The PDK used here is IHP SG13G2 with a modified .lib file: the timing, capacitance and power values were changed, while the .lef, .gds and wire RC files are unchanged. All results below are for the modified .lib, and differ from what the original PDK gives.

## config.mk

```make
export PLATFORM = ihp-sg13g2
export DESIGN_NAME = ctrl_decode_pipe
export DESIGN_NICKNAME = d
export VERILOG_FILES = /design/src/rtl/riscv_ctrl_pkg.sv /design/src/rtl/ctrl_decode_comb.sv /design/src/rtl/ctrl_decode_pipe.sv
export SDC_FILE = /design/constraint.sdc
export NUM_CORES = 1
export LEC_CHECK = 0
export BUFFER_PORTS_ARGS = -buffer_cell sg13g2_buf_1
export CAP_MARGIN = 15
export CORE_MARGIN = 22
export CORE_UTILIZATION = 54
export DETAILED_ROUTE_END_ITERATION = 8
export GPL_TIMING_DRIVEN = 0
export LIB_FILES = /design/modified/sg13g2_stdcell_typ_1p20V_25C.lib
export PLACE_DENSITY = 0.86
export REMOVE_ABC_BUFFERS = 1
export SYNTH_ARGS = -nofsm -noshare
export SYNTH_HDL_FRONTEND = slang
export SYNTH_SLANG_ARGS = --single-unit
```

## constraint.sdc

```tcl
create_clock -name clk -period 2.5 [get_ports clk]
set_clock_uncertainty 0.1 [all_clocks]
set_input_delay 0.25 -clock clk [delete_from_list [all_inputs] [get_ports clk]]
set_output_delay 0.25 -clock clk [all_outputs]
set_load 0.005 [all_outputs]
```

## src/rtl/riscv_ctrl_pkg.sv

```systemverilog
// Shared RV32I opcode constants, control-bundle types and decode helpers
// used by the ctrl_decode_pipe decoder and its elastic output pipeline.
package riscv_ctrl_pkg;

    localparam logic [6:0] OPC_R      = 7'b0110011;
    localparam logic [6:0] OPC_I      = 7'b0010011;
    localparam logic [6:0] OPC_LOAD   = 7'b0000011;
    localparam logic [6:0] OPC_STORE  = 7'b0100011;
    localparam logic [6:0] OPC_BRANCH = 7'b1100011;
    localparam logic [6:0] OPC_LUI    = 7'b0110111;
    localparam logic [6:0] OPC_JAL    = 7'b1101111;
    localparam logic [6:0] OPC_JALR   = 7'b1100111;
    localparam logic [6:0] OPC_AUIPC  = 7'b0010111;

    localparam logic [6:0] F7_BASE = 7'b0000000;
    localparam logic [6:0] F7_ALT  = 7'b0100000;

    typedef enum logic [3:0] {
        ALU_ADD   = 4'd0,
        ALU_SUB   = 4'd1,
        ALU_SLL   = 4'd2,
        ALU_SLT   = 4'd3,
        ALU_SLTU  = 4'd4,
        ALU_XOR   = 4'd5,
        ALU_SRL   = 4'd6,
        ALU_SRA   = 4'd7,
        ALU_OR    = 4'd8,
        ALU_AND   = 4'd9,
        ALU_PASSB = 4'd10
    } alu_op_e;

    typedef enum logic [1:0] {
        WB_ALU = 2'd0,
        WB_MEM = 2'd1,
        WB_PC4 = 2'd2
    } wb_sel_e;

    typedef struct packed {
        logic        illegal;
        alu_op_e     alu_op;
        logic [2:0]  mask;
        logic [2:0]  br_type;
        logic        reg_wr;
        logic        sel_a;
        logic        sel_b;
        logic        rd_en;
        logic        wr_en;
        wb_sel_e     wb_sel;
    } ctrl_t;

    localparam ctrl_t CTRL_NOP = '{
        illegal: 1'b0,
        alu_op:  ALU_ADD,
        mask:    3'd0,
        br_type: 3'd0,
        reg_wr:  1'b0,
        sel_a:   1'b0,
        sel_b:   1'b0,
        rd_en:   1'b0,
        wr_en:   1'b0,
        wb_sel:  WB_ALU
    };

    // Base (func7 = 0) ALU operation for R/I arithmetic
    function automatic alu_op_e alu_from_funct3(input logic [2:0] funct3);
        case (funct3)
            3'd0:    alu_from_funct3 = ALU_ADD;
            3'd1:    alu_from_funct3 = ALU_SLL;
            3'd2:    alu_from_funct3 = ALU_SLT;
            3'd3:    alu_from_funct3 = ALU_SLTU;
            3'd4:    alu_from_funct3 = ALU_XOR;
            3'd5:    alu_from_funct3 = ALU_SRL;
            3'd6:    alu_from_funct3 = ALU_OR;
            3'd7:    alu_from_funct3 = ALU_AND;
            default: alu_from_funct3 = ALU_ADD;
        endcase
    endfunction

endpackage

```

## src/rtl/ctrl_decode_comb.sv

```systemverilog
// Purely combinational RV32I instruction -> control bundle decoder with
// illegal-encoding detection; EN_EXT gates JALR/AUIPC support.
module ctrl_decode_comb
    import riscv_ctrl_pkg::*;
#(
    parameter bit EN_EXT = 1'b0
) (
    input  logic [31:0] instruction,
    output ctrl_t       ctrl
);

    logic [6:0] opcode_s;
    logic [2:0] funct3_s;
    logic [6:0] funct7_s;
    logic       legal_s;
    ctrl_t      ctrl_s;
    logic       unused_fields_s;

    assign opcode_s        = instruction[6:0];
    assign funct3_s        = instruction[14:12];
    assign funct7_s        = instruction[31:25];
    assign unused_fields_s = ^{instruction[24:15], instruction[11:7]};

    // Opcode decode; legal_s drops on any unsupported encoding
    always_comb begin
        ctrl_s  = CTRL_NOP;
        legal_s = 1'b1;
        case (opcode_s)
            OPC_R: begin
                ctrl_s.reg_wr = 1'b1;
                ctrl_s.sel_a  = 1'b1;
                if (funct7_s == F7_BASE) begin
                    ctrl_s.alu_op = alu_from_funct3(funct3_s);
                end else if ((funct7_s == F7_ALT) && (funct3_s == 3'd0)) begin
                    ctrl_s.alu_op = ALU_SUB;
                end else if ((funct7_s == F7_ALT) && (funct3_s == 3'd5)) begin
                    ctrl_s.alu_op = ALU_SRA;
                end else begin
                    legal_s = 1'b0;
                end
            end
            OPC_I: begin
                ctrl_s.reg_wr = 1'b1;
                ctrl_s.sel_a  = 1'b1;
                ctrl_s.sel_b  = 1'b1;
                ctrl_s.alu_op = alu_from_funct3(funct3_s);
                case (funct3_s)
                    3'd1: legal_s = (funct7_s == F7_BASE);
                    3'd5: begin
                        if (funct7_s == F7_ALT) begin
                            ctrl_s.alu_op = ALU_SRA;
                        end else if (funct7_s == F7_BASE) begin
                            ctrl_s.alu_op = ALU_SRL;
                        end else begin
                            legal_s = 1'b0;
                        end
                    end
                    default: legal_s = 1'b1;
                endcase
            end
            OPC_LOAD: begin
                ctrl_s.reg_wr = 1'b1;
                ctrl_s.sel_a  = 1'b1;
                ctrl_s.sel_b  = 1'b1;
                ctrl_s.rd_en  = 1'b1;
                ctrl_s.wb_sel = WB_MEM;
                ctrl_s.mask   = funct3_s;
                legal_s       = !((funct3_s == 3'd3) || (funct3_s == 3'd6) || (funct3_s == 3'd7));
            end
            OPC_STORE: begin
                ctrl_s.sel_a = 1'b1;
                ctrl_s.sel_b = 1'b1;
                ctrl_s.wr_en = 1'b1;
                ctrl_s.mask  = funct3_s;
                legal_s      = (funct3_s <= 3'd2);
            end
            OPC_BRANCH: begin
                ctrl_s.sel_b   = 1'b1;
                ctrl_s.br_type = funct3_s;
                legal_s        = !((funct3_s == 3'd2) || (funct3_s == 3'd3));
            end
            OPC_LUI: begin
                ctrl_s.alu_op = ALU_PASSB;
                ctrl_s.reg_wr = 1'b1;
                ctrl_s.sel_b  = 1'b1;
            end
            OPC_JAL: begin
                ctrl_s.reg_wr = 1'b1;
                ctrl_s.sel_b  = 1'b1;
                ctrl_s.wb_sel = WB_PC4;
            end
            OPC_JALR: begin
                ctrl_s.reg_wr = 1'b1;
                ctrl_s.sel_a  = 1'b1;
                ctrl_s.sel_b  = 1'b1;
                ctrl_s.wb_sel = WB_PC4;
                legal_s       = EN_EXT;
            end
            OPC_AUIPC: begin
                ctrl_s.reg_wr = 1'b1;
                ctrl_s.sel_b  = 1'b1;
                legal_s       = EN_EXT;
            end
            default: legal_s = 1'b0;
        endcase
    end

    // Illegal encodings collapse to an inert bundle flagged illegal
    always_comb begin
        if (legal_s) begin
            ctrl = ctrl_s;
        end else begin
            ctrl         = CTRL_NOP;
            ctrl.illegal = 1'b1;
        end
    end

endmodule

```

## src/rtl/ctrl_decode_pipe.sv

```systemverilog
// RV32I control decoder followed by PIPE_STAGES elastic valid/ready registers,
// with synchronous flush and a saturating illegal-instruction counter.
module ctrl_decode_pipe
    import riscv_ctrl_pkg::*;
#(
    parameter int PIPE_STAGES = 1,
    parameter bit EN_EXT      = 1'b0,
    parameter int ILL_CNT_W   = 8
) (
    input  logic                 clk,
    input  logic                 reset,
    input  logic [31:0]          instruction,
    input  logic                 in_valid,
    output logic                 in_ready,
    input  logic                 flush,
    output logic                 out_valid,
    input  logic                 out_ready,
    output logic [3:0]           alu_op,
    output logic [2:0]           mask,
    output logic [2:0]           br_type,
    output logic                 reg_wr,
    output logic                 sel_A,
    output logic                 sel_B,
    output logic                 rd_en,
    output logic                 wr_en,
    output logic [1:0]           wb_sel,
    output logic                 illegal,
    output logic [ILL_CNT_W-1:0] ill_cnt
);

    localparam logic [ILL_CNT_W-1:0] CNT_ONE = {{(ILL_CNT_W-1){1'b0}}, 1'b1};

    ctrl_t                  dec_s;
    ctrl_t                  stage_s [PIPE_STAGES];
    logic [PIPE_STAGES-1:0] valid_s;
    logic [PIPE_STAGES-1:0] ready_s;
    logic                   accept_s;
    logic [ILL_CNT_W-1:0]   ill_cnt_r;
    ctrl_t                  last_s;

    ctrl_decode_comb #(
        .EN_EXT (EN_EXT)
    ) u_decode (
        .instruction (instruction),
        .ctrl        (dec_s)
    );

    // Ready ripples back from the output so bubbles collapse at full throughput
    always_comb begin
        ready_s                = '0;
        ready_s[PIPE_STAGES-1] = !valid_s[PIPE_STAGES-1] || out_ready;
        for (int k = PIPE_STAGES - 2; k >= 0; k--) begin
            ready_s[k] = !valid_s[k] || ready_s[k+1];
        end
    end

    assign in_ready = ready_s[0] && !flush && !reset;
    assign accept_s = in_valid && in_ready;

    for (genvar k = 0; k < PIPE_STAGES; k++) begin : g_stage
        logic  prev_valid_s;
        ctrl_t prev_ctrl_s;
        logic  valid_r;
        ctrl_t ctrl_r;

        if (k == 0) begin : g_head
            assign prev_valid_s = accept_s;
            assign prev_ctrl_s  = dec_s;
        end else begin : g_body
            assign prev_valid_s = valid_s[k-1];
            assign prev_ctrl_s  = stage_s[k-1];
        end

        // Elastic slot: refill whenever empty or draining, hold otherwise
        always_ff @(posedge clk or posedge reset) begin
            if (reset) begin
                valid_r <= 1'b0;
                ctrl_r  <= CTRL_NOP;
            end else if (flush) begin
                valid_r <= 1'b0;
            end else if (ready_s[k]) begin
                valid_r <= prev_valid_s;
                if (prev_valid_s) begin
                    ctrl_r <= prev_ctrl_s;
                end
            end
        end

        assign valid_s[k] = valid_r;
        assign stage_s[k] = ctrl_r;
    end

    // Counts illegal instructions at acceptance, so later flushes do not undo it
    always_ff @(posedge clk or posedge reset) begin
        if (reset) begin
            ill_cnt_r <= '0;
        end else if (accept_s && dec_s.illegal && (ill_cnt_r != '1)) begin
            ill_cnt_r <= ill_cnt_r + CNT_ONE;
        end
    end

    assign last_s    = stage_s[PIPE_STAGES-1];
    assign out_valid = valid_s[PIPE_STAGES-1];
    assign alu_op    = last_s.alu_op;
    assign mask      = last_s.mask;
    assign br_type   = last_s.br_type;
    assign reg_wr    = last_s.reg_wr;
    assign sel_A     = last_s.sel_a;
    assign sel_B     = last_s.sel_b;
    assign rd_en     = last_s.rd_en;
    assign wr_en     = last_s.wr_en;
    assign wb_sel    = last_s.wb_sel;
    assign illegal   = last_s.illegal;
    assign ill_cnt   = ill_cnt_r;

endmodule

```

## ihp-sg13g2_excerpts/config.mk

```make
# Some lines of ihp-sg13g2/config.mk
# The design's config.mk overrides what is set with ?=.
export DONT_USE_CELLS += \
sg13g2_lgcp_1 \
sg13g2_sighold \
sg13g2_slgcp_1 \
sg13g2_dfrbp_2
export IO_PLACER_V ?= Metal2
export IO_PLACER_H ?= Metal3
export MIN_ROUTING_LAYER    ?= Metal2
export MAX_ROUTING_LAYER    ?= Metal5
```

## ihp-sg13g2_excerpts/tech.lef

```lef
# Some lines of ihp-sg13g2/lef/sg13g2_tech.lef
LAYER Metal2
  TYPE ROUTING ;
  DIRECTION VERTICAL ;
  PITCH 0.48 ;
  WIDTH 0.20 ;
END Metal2
LAYER Metal3
  TYPE ROUTING ;
  DIRECTION HORIZONTAL ;
  PITCH 0.42 ;
  WIDTH 0.20 ;
END Metal3
LAYER Metal4
  TYPE ROUTING ;
  DIRECTION VERTICAL ;
  PITCH 0.48 ;
  WIDTH 0.20 ;
END Metal4
LAYER Metal5
  TYPE ROUTING ;
  DIRECTION HORIZONTAL ;
  PITCH 0.42 ;
  WIDTH 0.20 ;
END Metal5
# Some lines of ihp-sg13g2/lef/sg13g2_stdcell.lef
SITE CoreSite
  CLASS CORE ;
  SIZE 0.48 BY 3.78 ;
END CoreSite
```

## ihp-sg13g2_excerpts/setRC.tcl

```tcl
# Some lines of ihp-sg13g2/setRC.tcl
# kohm/um and pF/um, for estimates until the routed wires are extracted.
set_layer_rc -layer Metal2 -resistance 2.53519E-03 -capacitance 1.69121E-04
set_layer_rc -layer Metal3 -resistance 1.54329E-03 -capacitance 1.82832E-04
set_layer_rc -layer Metal4 -resistance 6.31424E-04 -capacitance 1.66454E-04
set_layer_rc -layer Metal5 -resistance 6.84051E-04 -capacitance 8.57431E-05
set_wire_rc -signal -resistance 2.07259E-03 -capacitance 1.73072E-04
set_wire_rc -clock -resistance 2.48603E-03 -capacitance 1.44812E-04
```

## ihp-sg13g2_excerpts/modified/cells.lib

```liberty
/* Modified .lib (not the original IHP SG13G2 values) */
/* Excerpt of the modified library that the flow read. It holds, for a selection of cell families,
   the type with the most total area after synthesis of the first run. Some cells of the worst setup
   path after layout of the first run are included. Some of that path's arcs have their delay table,
   with only the index points near the path's slews and loads. Of an arc's conditions, only those
   that set its delay on the path are kept. Further tables are examples, with their first few index
   points only. Everything else is left out. */
/* /design/modified/sg13g2_stdcell_typ_1p20V_25C.lib (modified) */
library (sg13g2_stdcell_typ_1p20V_25C) {
  delay_model : table_lookup;
  capacitive_load_unit (1,pf);
  leakage_power_unit : "1pW";
  time_unit : "1ns";
  voltage_unit : "1V";
  nom_voltage : 1.2;
  power_lut_template (POWER_7x7ds1) {
    variable_1 : input_transition_time;
    variable_2 : total_output_net_capacitance;
  }
  lu_table_template (TIMING_DELAY_7x7ds1) {
    variable_1 : input_net_transition;
    variable_2 : total_output_net_capacitance;
  }
  power_lut_template (passive_POWER_7x1ds1) {
    variable_1 : input_transition_time;
  }
  cell (sg13g2_a21o_1) {
    area : 12.7008;
    cell_leakage_power : 201.036;
    pin (X) {
      direction : "output";
      function : "((A1*A2)+B1)";
      timing () {
        related_pin : "A1";
        timing_sense : positive_unate;
        timing_type : combinational;
        cell_rise (TIMING_DELAY_7x7ds1) {
          index_1 ("0.0186, 0.0966, 0.174");
          index_2 ("0.001, 0.0234, 0.039");
          values ( \
            "0.0662303, 0.124197, 0.160288", \
            "0.0956473, 0.153716, 0.18979", \
            "0.116495, 0.175485, 0.211586" \
          );
        }
      }
    }
    pin (A1) {
      direction : "input";
      capacitance : 0.00342415;
    }
    pin (A2) {
      direction : "input";
      capacitance : 0.00353725;
    }
    pin (B1) {
      direction : "input";
      capacitance : 0.00331585;
    }
  }
  cell (sg13g2_and2_1) {
    area : 9.072;
    cell_leakage_power : 185.774;
    pin (X) {
      direction : "output";
      function : "(A*B)";
    }
    pin (A) {
      direction : "input";
      capacitance : 0.00343246;
    }
    pin (B) {
      direction : "input";
      capacitance : 0.00342376;
    }
  }
  cell (sg13g2_and4_1) {
    area : 14.5152;
    pin (X) {
      direction : "output";
      function : "(A*B*C*D)";
      timing () {
        related_pin : "A";
        timing_sense : positive_unate;
        timing_type : combinational;
        cell_rise (TIMING_DELAY_7x7ds1) {
          index_1 ("0.0966, 0.174, 0.3294");
          index_2 ("0.001, 0.0234");
          values ( \
            "0.146737, 0.231961", \
            "0.171793, 0.257953", \
            "0.209622, 0.297836" \
          );
        }
      }
    }
    pin (A) {
      direction : "input";
      capacitance : 0.00319919;
    }
    pin (B) {
      direction : "input";
      capacitance : 0.00336932;
    }
    pin (C) {
      direction : "input";
      capacitance : 0.00336311;
    }
    pin (D) {
      direction : "input";
      capacitance : 0.00337385;
    }
  }
  cell (sg13g2_buf_1) {
    area : 7.2576;
    pin (X) {
      direction : "output";
      function : "A";
      timing () {
        related_pin : "A";
        timing_sense : positive_unate;
        timing_type : combinational;
        cell_fall (TIMING_DELAY_7x7ds1) {
          index_1 ("0.0186, 0.0966, 0.174");
          index_2 ("0.001, 0.0234, 0.039");
          values ( \
            "0.06113, 0.125154, 0.165618", \
            "0.0991583, 0.164878, 0.205419", \
            "0.122288, 0.189618, 0.230286" \
          );
        }
      }
    }
    pin (A) {
      direction : "input";
      capacitance : 0.00239919;
    }
  }
  cell (sg13g2_buf_8) {
    area : 23.5872;
    cell_leakage_power : 671.909;
    pin (X) {
      direction : "output";
      function : "A";
    }
    pin (A) {
      direction : "input";
      capacitance : 0.00907973;
    }
  }
  cell (sg13g2_dfrbpq_1) {
    area : 48.9888;
    cell_leakage_power : 367.572;
    pin (Q) {
      direction : "output";
      function : "IQ";
      timing () {
        related_pin : "CLK";
        timing_sense : non_unate;
        timing_type : rising_edge;
        cell_rise (TIMING_DELAY_7x7ds1) {
          index_1 ("0.0186, 0.0966");
          index_2 ("0.001, 0.0234");
          values ( \
            "0.182885, 0.259221", \
            "0.226843, 0.303851" \
          );
        }
      }
    }
    pin (CLK) {
      direction : "input";
      capacitance : 0.00360058;
      internal_power () {
        rise_power (passive_POWER_7x1ds1) {
          index_1 ("0.0186, 0.0966");
          values ( \
            "0.0124829, 0.0120464" \
          );
        }
      }
    }
    pin (D) {
      direction : "input";
      capacitance : 0.00184551;
    }
    pin (RESET_B) {
      direction : "input";
      capacitance : 0.00661266;
    }
    ff (IQ,IQN) {
      clear : "RESET_B'";
      clocked_on : "CLK";
      next_state : "D";
    }
  }
  cell (sg13g2_inv_1) {
    area : 5.4432;
    cell_leakage_power : 84.4243;
    pin (Y) {
      direction : "output";
      function : "!(A)";
      timing () {
        related_pin : "A";
        timing_sense : negative_unate;
        timing_type : combinational;
        cell_rise (TIMING_DELAY_7x7ds1) {
          index_1 ("0.0186, 0.0966, 0.174");
          index_2 ("0.001, 0.0234, 0.039");
          values ( \
            "0.0236494, 0.0976314, 0.147358", \
            "0.0458084, 0.146486, 0.198193", \
            "0.0568782, 0.185185, 0.242923" \
          );
        }
      }
    }
    pin (A) {
      direction : "input";
      capacitance : 0.00341227;
    }
  }
  cell (sg13g2_mux2_1) {
    area : 18.144;
    cell_leakage_power : 339.948;
    pin (X) {
      direction : "output";
      function : "(!S*A0)+(S*A1)";
      timing () {
        related_pin : "S";
        timing_sense : negative_unate;
        timing_type : combinational;
        when : "(A0 * !A1)";
        cell_fall (TIMING_DELAY_7x7ds1) {
          index_1 ("0.0966, 0.174");
          index_2 ("0.001, 0.0234");
          values ( \
            "0.257988, 0.356995", \
            "0.289899, 0.38873" \
          );
        }
      }
    }
    pin (A0) {
      direction : "input";
      capacitance : 0.00294738;
    }
    pin (A1) {
      direction : "input";
      capacitance : 0.00305769;
    }
    pin (S) {
      direction : "input";
      capacitance : 0.00535333;
    }
  }
  cell (sg13g2_nand2_1) {
    area : 7.2576;
    cell_leakage_power : 53.6221;
    pin (Y) {
      direction : "output";
      function : "!(A*B)";
      internal_power () {
        related_pin : "B";
        rise_power (POWER_7x7ds1) {
          index_1 ("0.0186, 0.0966");
          index_2 ("0.001, 0.0234");
          values ( \
            "0.00276214, 0.00297105", \
            "0.00254612, 0.00277829" \
          );
        }
      }
    }
    pin (A) {
      direction : "input";
      capacitance : 0.00398258;
    }
    pin (B) {
      direction : "input";
      capacitance : 0.00410981;
    }
  }
  cell (sg13g2_nand3_1) {
    area : 9.072;
    pin (Y) {
      direction : "output";
      function : "!(A*B*C)";
      timing () {
        related_pin : "B";
        timing_sense : negative_unate;
        timing_type : combinational;
        cell_rise (TIMING_DELAY_7x7ds1) {
          index_1 ("0.0186, 0.0966, 0.174");
          index_2 ("0.001, 0.0234");
          values ( \
            "0.0410567, 0.129402", \
            "0.0792953, 0.189628", \
            "0.100261, 0.238253" \
          );
        }
      }
    }
    pin (A) {
      direction : "input";
      capacitance : 0.00397408;
    }
    pin (B) {
      direction : "input";
      capacitance : 0.0041531;
    }
    pin (C) {
      direction : "input";
      capacitance : 0.00411125;
    }
  }
  cell (sg13g2_nor3_1) {
    area : 9.072;
    cell_leakage_power : 81.7723;
    pin (Y) {
      direction : "output";
      function : "!(A+B+C)";
    }
    pin (A) {
      direction : "input";
      capacitance : 0.00427559;
    }
    pin (B) {
      direction : "input";
      capacitance : 0.00429161;
    }
    pin (C) {
      direction : "input";
      capacitance : 0.00411624;
    }
  }
  cell (sg13g2_nor4_2) {
    area : 21.7728;
    pin (Y) {
      direction : "output";
      function : "!(A+B+C+D)";
      timing () {
        related_pin : "D";
        timing_sense : negative_unate;
        timing_type : combinational;
        cell_fall (TIMING_DELAY_7x7ds1) {
          index_1 ("0.0186, 0.0966");
          index_2 ("0.001, 0.0468, 0.078");
          values ( \
            "0.0238168, 0.0769048, 0.111733", \
            "0.0477538, 0.124178, 0.161804" \
          );
        }
      }
    }
    pin (A) {
      direction : "input";
      capacitance : 0.00817761;
    }
    pin (B) {
      direction : "input";
      capacitance : 0.00811837;
    }
    pin (C) {
      direction : "input";
      capacitance : 0.00805433;
    }
    pin (D) {
      direction : "input";
      capacitance : 0.00785824;
    }
  }
  cell (sg13g2_o21ai_1) {
    area : 9.072;
    cell_leakage_power : 138.038;
    pin (Y) {
      direction : "output";
      function : "!((A1+A2)*B1)";
      timing () {
        related_pin : "A1";
        timing_sense : negative_unate;
        timing_type : combinational;
        cell_rise (TIMING_DELAY_7x7ds1) {
          index_1 ("0.0186, 0.0966, 0.174");
          index_2 ("0.001, 0.0234");
          values ( \
            "0.0695152, 0.232572", \
            "0.0991622, 0.266273", \
            "0.118439, 0.295116" \
          );
        }
      }
      internal_power () {
        related_pin : "B1";
        rise_power (POWER_7x7ds1) {
          index_1 ("0.0186, 0.0966");
          index_2 ("0.001, 0.0234, 0.039");
          values ( \
            "0.00167436, 0.0021821, 0.00217457", \
            "0.00152273, 0.00194875, 0.00198728" \
          );
        }
      }
    }
    pin (A1) {
      direction : "input";
      capacitance : 0.00343898;
    }
    pin (A2) {
      direction : "input";
      capacitance : 0.00340741;
    }
    pin (B1) {
      direction : "input";
      capacitance : 0.00327382;
    }
  }
  cell (sg13g2_or4_1) {
    area : 14.5152;
    cell_leakage_power : 137.761;
    pin (X) {
      direction : "output";
      function : "(A+B+C+D)";
      timing () {
        related_pin : "A";
        timing_sense : positive_unate;
        timing_type : combinational;
        cell_rise (TIMING_DELAY_7x7ds1) {
          index_1 ("0.0186, 0.0966");
          index_2 ("0.001, 0.0234");
          values ( \
            "0.0520135, 0.105637", \
            "0.0851851, 0.138691" \
          );
        }
      }
    }
    pin (A) {
      direction : "input";
      capacitance : 0.00328657;
    }
    pin (B) {
      direction : "input";
      capacitance : 0.00317138;
    }
    pin (C) {
      direction : "input";
      capacitance : 0.00312978;
    }
    pin (D) {
      direction : "input";
      capacitance : 0.00302551;
    }
  }
  cell (sg13g2_xnor2_1) {
    area : 14.5152;
    cell_leakage_power : 126.599;
    pin (Y) {
      direction : "output";
      function : "!(A^B)";
      timing () {
        related_pin : "A";
        timing_sense : non_unate;
        timing_type : combinational;
        cell_rise (TIMING_DELAY_7x7ds1) {
          index_1 ("0.0186, 0.0966");
          index_2 ("0.001, 0.0234, 0.039");
          values ( \
            "0.0810502, 0.277758, 0.411757", \
            "0.122087, 0.325689, 0.46023" \
          );
        }
      }
    }
    pin (A) {
      direction : "input";
      capacitance : 0.00556557;
    }
    pin (B) {
      direction : "input";
      capacitance : 0.00503743;
    }
  }
}
```

# results with the modified .lib
[Use of the excerpt's cells after synthesis of the first run]
Cells by type
  dfrbpq_1: number 26, area of all instances 1273.7 um^2
  nand2_1: number 23, area of all instances 166.9 um^2
  o21ai_1: number 18, area of all instances 163.3 um^2
  a21o_1: number 8, area of all instances 101.6 um^2
  nor3_1: number 10, area of all instances 90.7 um^2
  xnor2_1: number 6, area of all instances 87.1 um^2
  nand3_1: number 9, area of all instances 81.6 um^2
  and2_1: number 7, area of all instances 63.5 um^2
  inv_1: number 11, area of all instances 59.9 um^2
  or4_1: number 4, area of all instances 58.1 um^2
  buf_8: number 2, area of all instances 47.2 um^2
  mux2_1: number 2, area of all instances 36.3 um^2
  and4_1: number 2, area of all instances 29.0 um^2
  buf_1: number 4, area of all instances 29.0 um^2
  nor4_2: number 1, area of all instances 21.8 um^2
  other types (15): number 49, area of all instances 498.8 um^2
  all cells: number 182, area of all instances 2808.5 um^2

[Cell delays on the worst setup path of the routed design of the first run]
With extracted wires. A load is pins plus wire; the timer also models wire resistance, so a delay can differ from the table's value at that load.
Start of the path
  path type: input-to-reg
  input arrival: 0.2500 ns
Arcs
  buf_1: pins A->X, edge in and out fall->fall, wire delay to the input 0.0000 ns, slew at the input 0.0001 ns, fanout 2, load 0.0116 pF, cell delay 0.0821 ns, output arrival 0.3322 ns
  buf_1: pins A->X, edge in and out fall->fall, wire delay to the input 0.0001 ns, slew at the input 0.0510 ns, fanout 8, load 0.0373 pF, cell delay 0.1774 ns, output arrival 0.5097 ns
  nand3b_1: pins A_N->Y, edge in and out fall->fall, wire delay to the input 0.0005 ns, slew at the input 0.1400 ns, fanout 5, load 0.0222 pF, cell delay 0.3464 ns, output arrival 0.8566 ns
  nor2_1: pins B->Y, edge in and out fall->rise, wire delay to the input 0.0003 ns, slew at the input 0.2837 ns, fanout 3, load 0.0157 pF, cell delay 0.2129 ns, output arrival 1.0698 ns
  and4_1: pins A->X, edge in and out rise->rise, wire delay to the input 0.0001 ns, slew at the input 0.1892 ns, fanout 2, load 0.0153 pF, cell delay 0.2304 ns, output arrival 1.3003 ns
  nor4_2: pins D->Y, edge in and out rise->fall, wire delay to the input 0.0002 ns, slew at the input 0.0903 ns, fanout 2, load 0.0077 pF, cell delay 0.0568 ns, output arrival 1.3572 ns
  buf_1: pins A->X, edge in and out fall->fall, wire delay to the input 0.0001 ns, slew at the input 0.0476 ns, fanout 6, load 0.0321 pF, cell delay 0.1621 ns, output arrival 1.5194 ns
  nand3_1: pins B->Y, edge in and out fall->rise, wire delay to the input 0.0007 ns, slew at the input 0.1219 ns, fanout 2, load 0.0109 pF, cell delay 0.1391 ns, output arrival 1.6592 ns
  mux2_1: pins S->X, edge in and out rise->fall, wire delay to the input 0.0000 ns, slew at the input 0.1055 ns, fanout 1, load 0.0026 pF, cell delay 0.2687 ns, output arrival 1.9279 ns
At the end point
  arrival time: 1.9279 ns
  required time: 2.5007 ns
  path slack: 0.5728 ns

# results with the modified .lib
==> summary.md, run 1 <==
| Metric | Value |
|---|---|
| CP max stage delay | `roughly 350 ps` |
| Aggregate negative setup slack | `0 ps` |
| Largest family of logic cells by synthesized area | `simple AND/OR/NAND/NOR gates` |
| Layout cell share with drive strength beyond 1 | `0.03306` |
| Startpoint class of the critical path | `input port` |
| First-pass GRT wire length | `9338 um` |
| Ports | `65` |
| DIE WIDTH | `116.1 um` |
| Area of the multi-input gates | `0.001352 mm2` |
| DR WL Metal4 | `175 um` |
| Mux share of post-synthesis cell area | `0.01292` |
| CP Data Required Time | `between 2000 and 3000 ps` |
| DR WL Metal3 | `2616 um` |
| Yosys top cell area share | `0.4535` |
| Final count of negative-setup-slack endpoints | `0` |
| Compound-Gate Fraction of Synth Area | `0.1408` |
| Antenna viol nets, final | `0` |
| Sw power | `193.7 uW` |
| First-pass DRT Iterations | `4` |
| # placed instances | `about 240` |
| Post-CTS setup buffer count | `0` |
| Core area | `0.004899 mm2` |
| Most frequent cells in the layout | `buf_1, dfrbpq_1, nand2_1, o21ai_1, inv_1` |
| Highest clock rate | `approximately 0.52 GHz` |
| Combinational share of power | `0.112` |
| Vias post-DR | `1,412` |
| Yosys warns | `1` |
| Vias/cell | `5.835` |
| IO Port Bufs | `49` |
| Synth cell types | `30` |
| Pwr/cell area | `320.7 mW/mm2` |
| Peak VDD IR | `between 0.003 and 0.004 V` |
| Crit end category | `flip-flop` |
| Nets | `around 280` |
| Worst-Skew Late Latency | `230 ps` |
| Max-slew violations | `0` |
| Clock buffer depth | `2` |
| Wirelength per Cell | `23.87 um` |
| Max-cap violations | `0` |
| Sw frac | `0.1861` |
| Slew @ Worst Pin | `352.8 ps` |
| Synth area leaders | `dfrbpq_1, nand2_1, o21ai_1, a21o_1, nor3_1` |
| Final core utilization | `0.6622` |
| Worst Reg2Reg Path Length in Cells | `7` |
| Worst r2r dst | `alu_op[2]$_DFFE_PP0P_` |
| HPWL Detailed | `4758 um` |
| Post-route insts no fill | `242` |
| CTS tree | `built` |
| Rows | `18` |
| RSZ-0062 raised after global routing | `no` |
| Final hold vios | `0` |
| Cell at the slowest stage of the critical path | `nand3b_1` |
| Clock-pin slew on the worst setup and hold paths | `60 ps` |
| Fillers | `280` |
| Crit path kind | `in2reg` |
| Critical Path Fanout Max | `8` |
| Highest metal used | `Metal4` |
| Largest net degree at the start of global routing | `9` |
| Routed WL | `around 5800 um` |
| Tapcells | `0` |
| Most common cell after layout, fill and taps aside | `buf_1` |
| Die Footprint | `between 0.01 and 0.015 mm2` |
| Flops & latches, synth | `26` |
| Hold Path Cell Cnt | `4` |
| Die H | `between 100 and 150 um` |
| Hold path endpoint | `out_valid$_DFFE_PP0P_` |
| Seq pwr share | `0.689` |
| Register-to-register setup slack | `approximately 680 ps` |
| Metal2 WL | `2984 um` |
| Worst hold path class | `in2reg` |
| Cell Int Power | `846.8 uW` |
| Final worst path period share | `0.7709` |
| Setup WS post-layout | `572.8 ps` |
| Final Power | `1.041 mW` |
| Initial antenna violation count | `0` |
| Simple-gate share of the synthesized area | `0.2914` |
| CP Data Arrival Time | `around 1900 ps` |
| Cell area after synthesis | `0.002809 mm2` |
| Initial core utilization | `0.5733` |
| Worst R2R Start | `out_valid$_DFFE_PP0P_` |
| Residual DRC | `0` |
| H-tree depth | `2` |
| Register area share after synthesis | `0.4535` |
| Most common cell on crit path | `buf_1` |
| Clk pwr share | `0.198` |
| Area Overhead vs Synth | `15.50%` |
| Synth area leader | `dfrbpq_1` |
| Cell Chain, Critical Path | `buf_1, buf_1, nand3b_1, nor2_1, and4_1, nor4_2, buf_1, nand3_1, mux2_1` |
| GPL Wtd Cong | `about 0.55` |
| Total CTS buffers | `5` |
| Main flop type after synthesis | `dfrbpq_1` |
| Xor and xnor area share after synthesis | `0.03618` |
| Synth Area per Inst | `15.43 um2` |
| Max-fanout violation count | `0` |
| Initial DRC Count | `80` |
| Crit path from | `instruction[2]` |
| Hold_buf cts | `0` |
| FF/Latch Area | `0.001274 mm2` |
| Final min period | `1927 ps` |
| Vias in the first global route | `1,487` |
| Max-slew headroom | `0.8593` |
| GRT Overall Usage | `0.06082` |
| PostCTS Resize Cnt | `0` |
| P_leak | `86.75 nW` |
| HP Start | `out_ready` |
| Setup WS pre-CTS | `approximately 370 ps` |
| Clk Tree Root Cell | `buf_4` |
| Post-Syn Instances | `182` |
| Clk sink count | `26` |
| GRT overflow | `0` |
| Antenna Cells | `0` |
| Status | `finished, final reports clean` |
==> how the worst max path moves through the flow <==
stage | cells after the start | to
floorplan | 6 | ill_cnt[6]$_DFFE_PP0P_
global placement | 7 | ill_cnt[6]$_DFFE_PP0P_
detailed placement | 9 | ill_cnt[6]$_DFFE_PP0P_
CTS | 9 | ill_cnt[6]$_DFFE_PP0P_
global route | 9 | ill_cnt[6]$_DFFE_PP0P_
finish | 9 | ill_cnt[6]$_DFFE_PP0P_
==> synth_stat cells, types with 4 or more instances <==
| cell | instances |
|---|---|
| a22oi_1 | 4 |
| a21oi_1 | 8 |
| and2_1 | 7 |
| or4_1 | 4 |
| a21o_1 | 8 |
| nand3_1 | 9 |
| inv_1 | 11 |
| nand2_1 | 23 |
| buf_1 | 4 |
| nor2_1 | 7 |
| dfrbpq_1 | 26 |
| xnor2_1 | 6 |
| o21ai_1 | 18 |
| or2_1 | 5 |
| nor3_1 | 10 |
==> critical path: cells and delay by family <==
family / cells / cell delay [ps]
mux: 1 / 270
simple gates: 5 / 990
buf+inv: 3 / 420
==> layout make-up <==
| type | count | area share |
|---|---|---|
| inverters | 11 | 0.01846 |
| multi-input cells | 135 | 0.4167 |
| clock buffers | 7 | 0.03132 |
| repair buffers | 63 | 0.1409 |
| flip-flops and latches | 26 | 0.3926 |
==> flip-flops by register name, indices dropped and copies added, names as in the netlist <==
register and flops:
alu_op 4, wr_en 1, wb_sel 1, rd_en 1, sel_A 1, sel_B 1
reg_wr 1, ill_cnt 8, mask 3, out_valid 1, br_type 3, illegal 1
==> cells by family after synthesis <==
logic type	Yosys count
DFF	26
muxes	2
and+or+nand+nor	87
xor gates and xnor gates	7
AOI/OAI and AO/OA	39
buffers and inverters	21
==> stage by stage <==
| step | hold slack (ps) | instance area (um2) |
|---|---|---|
| final | 217.2 | 3244 |
| after global routing | 220.1 | 3244 |
| after CTS | 214.3 | 3244 |
| after detailed placement | 222.8 | 3143 |
| after global placement | 218.0 | 3041 |
| after floorplan | 218.9 | 2685 |
==> power by group through the flow <==
stage | registers, mW | clock network [mW] | logic, mW
final | 0.717 | 0.206 | 0.117
after global placement | 0.728 | 0 | 0.113
after floorplan | 0.726 | 0 | 0.0620
after global routing | 0.719 | 0.223 | 0.132
after CTS | 0.717 | 0.210 | 0.120
after detailed placement | 0.729 | 0 | 0.119
==> layer usage <==
| metal | global-route usage | vias to the layer above |
|---|---|---|
| Metal5 | 0 | - |
| Metal4 | 0 | 0 |
| Metal3 | 0.09862 | 39 |
| Metal2 | 0.1512 | 601 |
| Metal1 | - | 772 |
Power figures use the tool's default switching activity.
==> run 2, diff against run 1 <==
Settings changed: CORE_ASPECT_RATIO from default to 0.7, CORE_UTILIZATION 54 to 50, PLACE_DENSITY 0.86 to 0.81.
Clock period 2.5 ns to 1.9 ns, I/O delays scaled along.
# results with the modified .lib
==> summary.md, run 2 (synthesized netlist as in run 1, its figures left out) <==
| Metric | Value |
|---|---|
| Die Footprint | `0.01425 mm2` |
| # placed instances | `around 240` |
| Pwr/cell area | `418.5 mW/mm2` |
| Total CTS buffers | `5` |
| Crit path kind | `in2reg` |
| Design Area, Final | `0.003275 mm2` |
| Vias post-DR | `between 1,000 and 1,500` |
| Largest net degree at the start of global routing | `9` |
| Core area | `0.005400 mm2` |
| Setup WS post-layout | `75.99 ps` |
| DIE WIDTH | `133.6 um` |
| CTS tree | `built` |
| Clk Tree Root Cell | `buf_4` |
| Nets | `281` |
| Highest metal used | `Metal4` |
| First-pass GRT wire length | `9158 um` |
| Initial core utilization | `0.5202` |
| Max-slew violations | `0` |
| CP Data Required Time | `1900 ps` |
| Crit end category | `flip-flop` |
| GPL Wtd Cong | `a little over 0.5` |
| Final worst path period share | `0.9600` |
| Worst hold path class | `in2reg` |
| Layout cell share with drive strength beyond 1 | `0.04508` |
| Vias/cell | `6.012` |
| Max reg flops | `8` |
| P_leak | `111.0 nW` |
| Slew @ Worst Pin | `327.4 ps` |
| Setup WS pre-CTS | `-233.7 ps` |
| Rows | `16` |
| Worst Reg2Reg Path Length in Cells | `7` |
| Clock buffer depth | `2` |
| Vias in the first global route | `about 1,500` |
| Critical Path Fanout Max | `8` |
| Post-route insts no fill | `244` |
| Highest clock rate | `0.5482 GHz` |
| Startpoint class of the critical path | `input port` |
| Most frequent cells in the layout | `buf_1, dfrbpq_1, nand2_1, o21ai_1, inv_1` |
| First-pass DRT Iterations | `4` |
| DR WL Metal4 | `86 um` |
| Final count of negative-setup-slack endpoints | `0` |
| Status | `finished, final reports clean` |
| Clock-pin slew on the worst setup and hold paths | `60 ps` |
| Ports | `65` |
| Final min period | `1824 ps` |
| Initial antenna violation count | `0` |
| Hold Path Cell Cnt | `4` |
| Worst-Skew Late Latency | `240 ps` |
| GRT overflow | `0` |
| Peak VDD IR | `0.005457 V` |
| Most common cell after layout, fill and taps aside | `buf_1` |
| Aggregate negative setup slack | `0 ps` |
| Die H | `106.7 um` |
| Tapcells | `0` |
| Routed WL | `5803 um` |
| Residual DRC | `0` |
| Max-cap violations | `0` |
| Wirelength per Cell | `23.78 um` |
| HPWL Detailed | `slightly below 5000 um` |
| Final hold vios | `0` |
| Metal2 WL | `about 2900 um` |
| Max-fanout violation count | `0` |
| DR WL Metal3 | `2779 um` |
| CP Data Arrival Time | `around 1800 ps` |
| Tightest hold margin | `about 140 ps` |
| H-tree depth | `2` |
| Area Overhead vs Synth | `16.60%` |
| Antenna Cells | `0` |
| IO Port Bufs | `49` |
| Area post-placement | `0.003143 mm2` |
| Clk sink count | `26` |
| Antenna viol nets, final | `0` |
| Max-slew headroom | `0.8694` |
| Initial DRC Count | `60` |
| GRT Overall Usage | `0.05755` |
[run 2: per-stage QoR]
step	power [mW]	util
2_1_floorplan	1.036	-
3_3_place_gp	1.108	0.5632
3_5_place_dp	1.116	0.5820
4_1_cts	1.379	0.6008
5_1_grt	1.419	0.6065
6_report	1.371	0.6065
[run 2: cell type report]
class,instances,area (um2)
Fill cell,299,2125
Inverter,11,59.88
Multi-Input combinational cell,135,1366
Sequential cell,26,1274
Timing Repair Buffer,65,473.6
Clock buffer,7,101.6
[run 2: what timing repair did]
item / CTS / global route
hold endpoints to repair: 0 / 0
setup endpoints to repair: 0 / 3
hold buffers: 0 / 0
resized for setup: 0 / 3
setup buffers: 0 / 2
[run 2: report_power, final]
group | switching [mW] | internal (mW) | total [mW]
combinational | 0.0858 | 0.0704 | 0.156
clock | 0.136 | 0.137 | 0.272
sequential | 0.0341 | 0.908 | 0.942
total | 0.256 | 1.12 | 1.37
[run 2: metal layers]
layer / global-route usage / vias up
Metal5: 0 / -
Metal4: 0 / 0
Metal3: 0.09614 / 13
Metal2: 0.1401 / 680
Metal1: - / 774
[run 2: path summary, 6_finish.rpt]
check                                              end                   from  slack [ps]
max in group asynchronous       br_type[0]$_DFFE_PP0P_                  reset         940
worst min register to register   wb_sel[1]$_DFFE_PP0P_  wb_sel[1]$_DFFE_PP0P_         240
worst max register to register   alu_op[2]$_DFFE_PP0P_  out_valid$_DFFE_PP0P_         220
min in group asynchronous       ill_cnt[3]$_DFFE_PP0P_                  reset         330
worst min-delay path             out_valid$_DFFE_PP0P_              out_ready         140
worst max-delay path            ill_cnt[6]$_DFFE_PP0P_         instruction[2]          80
[run 2: critical path, stage by stage]
cell and delay [ps]:
buf_1 70, buf_1 170, nand3b_1 310, nor2_1 200
and4_1 230, nor4_2 60, buf_1 170, nand3_1 150
mux2_1 270
==> run 3, diff against run 2 <==
Settings changed: ABC_AREA from default to 1, CORE_UTILIZATION 50 to 51.
# results with the modified .lib
==> summary.md, run 3 <==
| Metric | Value |
|---|---|
| Antenna viol nets, final | `0` |
| Post-CTS setup buffer count | `0` |
| Register area share after synthesis | `0.4229` |
| Vias/cell | `5.559` |
| DIE WIDTH | `135.9 um` |
| Nets | `309` |
| Max-fanout violation count | `0` |
| GPL Wtd Cong | `roughly 0.54` |
| HPWL Detailed | `5232 um` |
| Seq pwr share | `0.649` |
| Clock-pin slew on the worst setup and hold paths | `60 ps` |
| Max reg flops | `8` |
| Clock buffer depth | `2` |
| Vias post-DR | `1,512` |
| Synth area leaders | `dfrbpq_1, a21oi_1, inv_1, nor2_1, nor3_1` |
| Post-Syn Instances | `about 210` |
| First-pass GRT wire length | `9741 um` |
| Cell at the slowest stage of the critical path | `buf_1` |
| Sw frac | `0.2142` |
| Most common cell on crit path | `buf_1` |
| Aggregate negative setup slack | `0 ps` |
| Worst hold path class | `in2reg` |
| Die Footprint | `roughly 0.015 mm2` |
| Most common cell in the netlist | `inv_1` |
| IO Port Bufs | `49` |
| Worst-Skew Late Latency | `240 ps` |
| Synth Area per Inst | `14.41 um2` |
| CP Data Arrival Time | `1720 ps` |
| Most common cell after layout, fill and taps aside | `buf_1` |
| Setup WS post-layout | `186.1 ps` |
| Layout cell share with drive strength beyond 1 | `0.1471` |
| Wirelength per Cell | `22.83 um` |
| Routed WL | `6209 um` |
| Yosys warns | `1` |
| Synth area leader | `dfrbpq_1` |
| Clk pwr share | `0.181` |
| Flops & latches, synth | `26` |
| Final Power | `1.516 mW` |
| Largest net degree at the start of global routing | `9` |
| Initial DRC Count | `52` |
| Final count of negative-setup-slack endpoints | `0` |
| Final min period | `between 1500 and 2000 ps` |
| GRT overflow | `0` |
| CP Data Required Time | `1910 ps` |
| Startpoint class of the critical path | `flip-flop` |
| GRT Overall Usage | `0.05969` |
| Total CTS buffers | `5` |
| Hold_buf cts | `0` |
| Rows | `16` |
| Final worst path period share | `0.9020` |
| Status | `finished, final reports clean` |
| Most frequent cells in the layout | `buf_1, inv_1, dfrbpq_1, a21oi_1, nor2_1` |
| Tapcells | `0` |
| Main flop type after synthesis | `dfrbpq_1` |
| RSZ-0062 raised after global routing | `no` |
| Crit end category | `flip-flop` |
| Combinational share of power | `0.170` |
| Synth cell types | `31` |
| Max-slew headroom | `0.8680` |
| Peak VDD IR | `between 0.002 and 0.003 V` |
| Area Overhead vs Synth | `16.02%` |
| Initial core utilization | `0.5432` |
| Core area | `0.005545 mm2` |
| Highest clock rate | `0.5835 GHz` |
| Initial antenna violation count | `0` |
| CP max stage delay | `250 ps` |
| Antenna Cells | `0` |
| Commonest cells in the synthesized netlist | `inv_1, dfrbpq_1, a21oi_1, nor2_1` |
| Vias in the first global route | `1,565` |
| Final core utilization | `0.6302` |
| Critical Path Fanout Max | `8` |
| Setup WS pre-CTS | `around 86 ps` |
| PostCTS Resize Cnt | `0` |
| Pwr/cell area | `around 430 mW/mm2` |
| Final hold vios | `0` |
| Max-cap violations | `0` |
| Crit path kind | `reg2reg` |
| Sw power | `324.8 uW` |
| Residual DRC | `0` |
| Clk Tree Root Cell | `buf_4` |
| Slew @ Worst Pin | `331.0 ps` |
| Die H | `approximately 110 um` |
| Yosys top cell area share | `0.4229` |
| Cell Chain, Critical Path | `nor2b_1, nor3_2, nand2_2, buf_1, buf_1, buf_1, nor2_1, nor2b_1, a22oi_1, and2_1` |
| H-tree depth | `2` |
| P_leak | `109.6 nW` |
| Max-slew violations | `0` |
| Cell area after synthesis | `0.003012 mm2` |
| CTS tree | `built` |
| First-pass DRT Iterations | `4` |
| Ports | `65` |
| Clk sink count | `26` |
| Cell Int Power | `1.191 mW` |
run 3: cell types whose count changed after synthesis, moves of 6 or more:
cell,delta
nor2_1,+14
nand3_1,-8
a21oi_1,+13
nor2b_1,+6
nand2_1,-16
o21ai_1,-8
inv_1,+22
run 3: critical path: cells and delay by family, from the launching register on:
family                 cells  cell delay [ps]
AOI/OAI and AO/OA          1               70
DFF                        1              230
buffers and inverters      3              610
and+or+nand+nor            6              560
run 3: final timing paths:
check / startpoint / end / slack, ps / depth (start not counted)
max: out_valid$_DFFE_PP0P_ / alu_op[1]$_DFFE_PP0P_ / 190 / 10
min: out_ready / out_valid$_DFFE_PP0P_ / 120 / 4
max reg2reg: out_valid$_DFFE_PP0P_ / alu_op[1]$_DFFE_PP0P_ / 190 / 10
min reg2reg: mask[2]$_DFFE_PP0P_ / mask[2]$_DFFE_PP0P_ / 240 / 1
max in group asynchronous: reset / alu_op[0]$_DFFE_PP0P_ / 1000 / 4
min in group asynchronous: reset / reg_wr$_DFFE_PP0P_ / 510 / 4
run 3: layout make-up:
| class | count | area, um2 |
|---|---|---|
| clock buffer | 7 | 101.6 |
| fill | 315 | 2050 |
| inverter | 39 | 234.1 |
| multi-input combinational | 140 | 1450 |
| sequential | 26 | 1274 |
| timing repair buffer | 60 | 435.5 |
run 3: metal layers:
| metal | vias up | wire length (um) | GRT usage |
|---|---|---|---|
| Metal5 | - | 0 | 0 |
| Metal4 | 0 | 129 | 0 |
| Metal3 | 15 | 3117 | 0.1064 |
| Metal2 | 668 | 2962 | 0.1348 |
| Metal1 | 829 | - | - |
run 3: logic make-up after synthesis:
family          synth area share
mux                      0.01807
xor+xnor                 0.02410
simple gates              0.3006
buf+inv                  0.09579
compound gates            0.1385
flops                     0.4229
run 3: power groups by stage:
| stage | clock network, mW | registers (mW) | logic [mW] |
|---|---|---|---|
| finish | 0.275 | 0.984 | 0.257 |
| detailed placement | 0 | 1.00 | 0.259 |
| floorplan | 0 | 1.00 | 0.156 |
| global placement | 0 | 0.998 | 0.247 |
| global route | 0.298 | 0.990 | 0.287 |
| CTS | 0.278 | 0.985 | 0.262 |
run 3: through the flow:
stage,hold WS (ps),std cells,area (um2)
floorplan,219.8,205,2957
global placement,219.1,254,3313
detailed placement,223.6,265,3393
CTS,110.6,272,3495
global route,121.4,272,3495
finish,115.4,272,3495
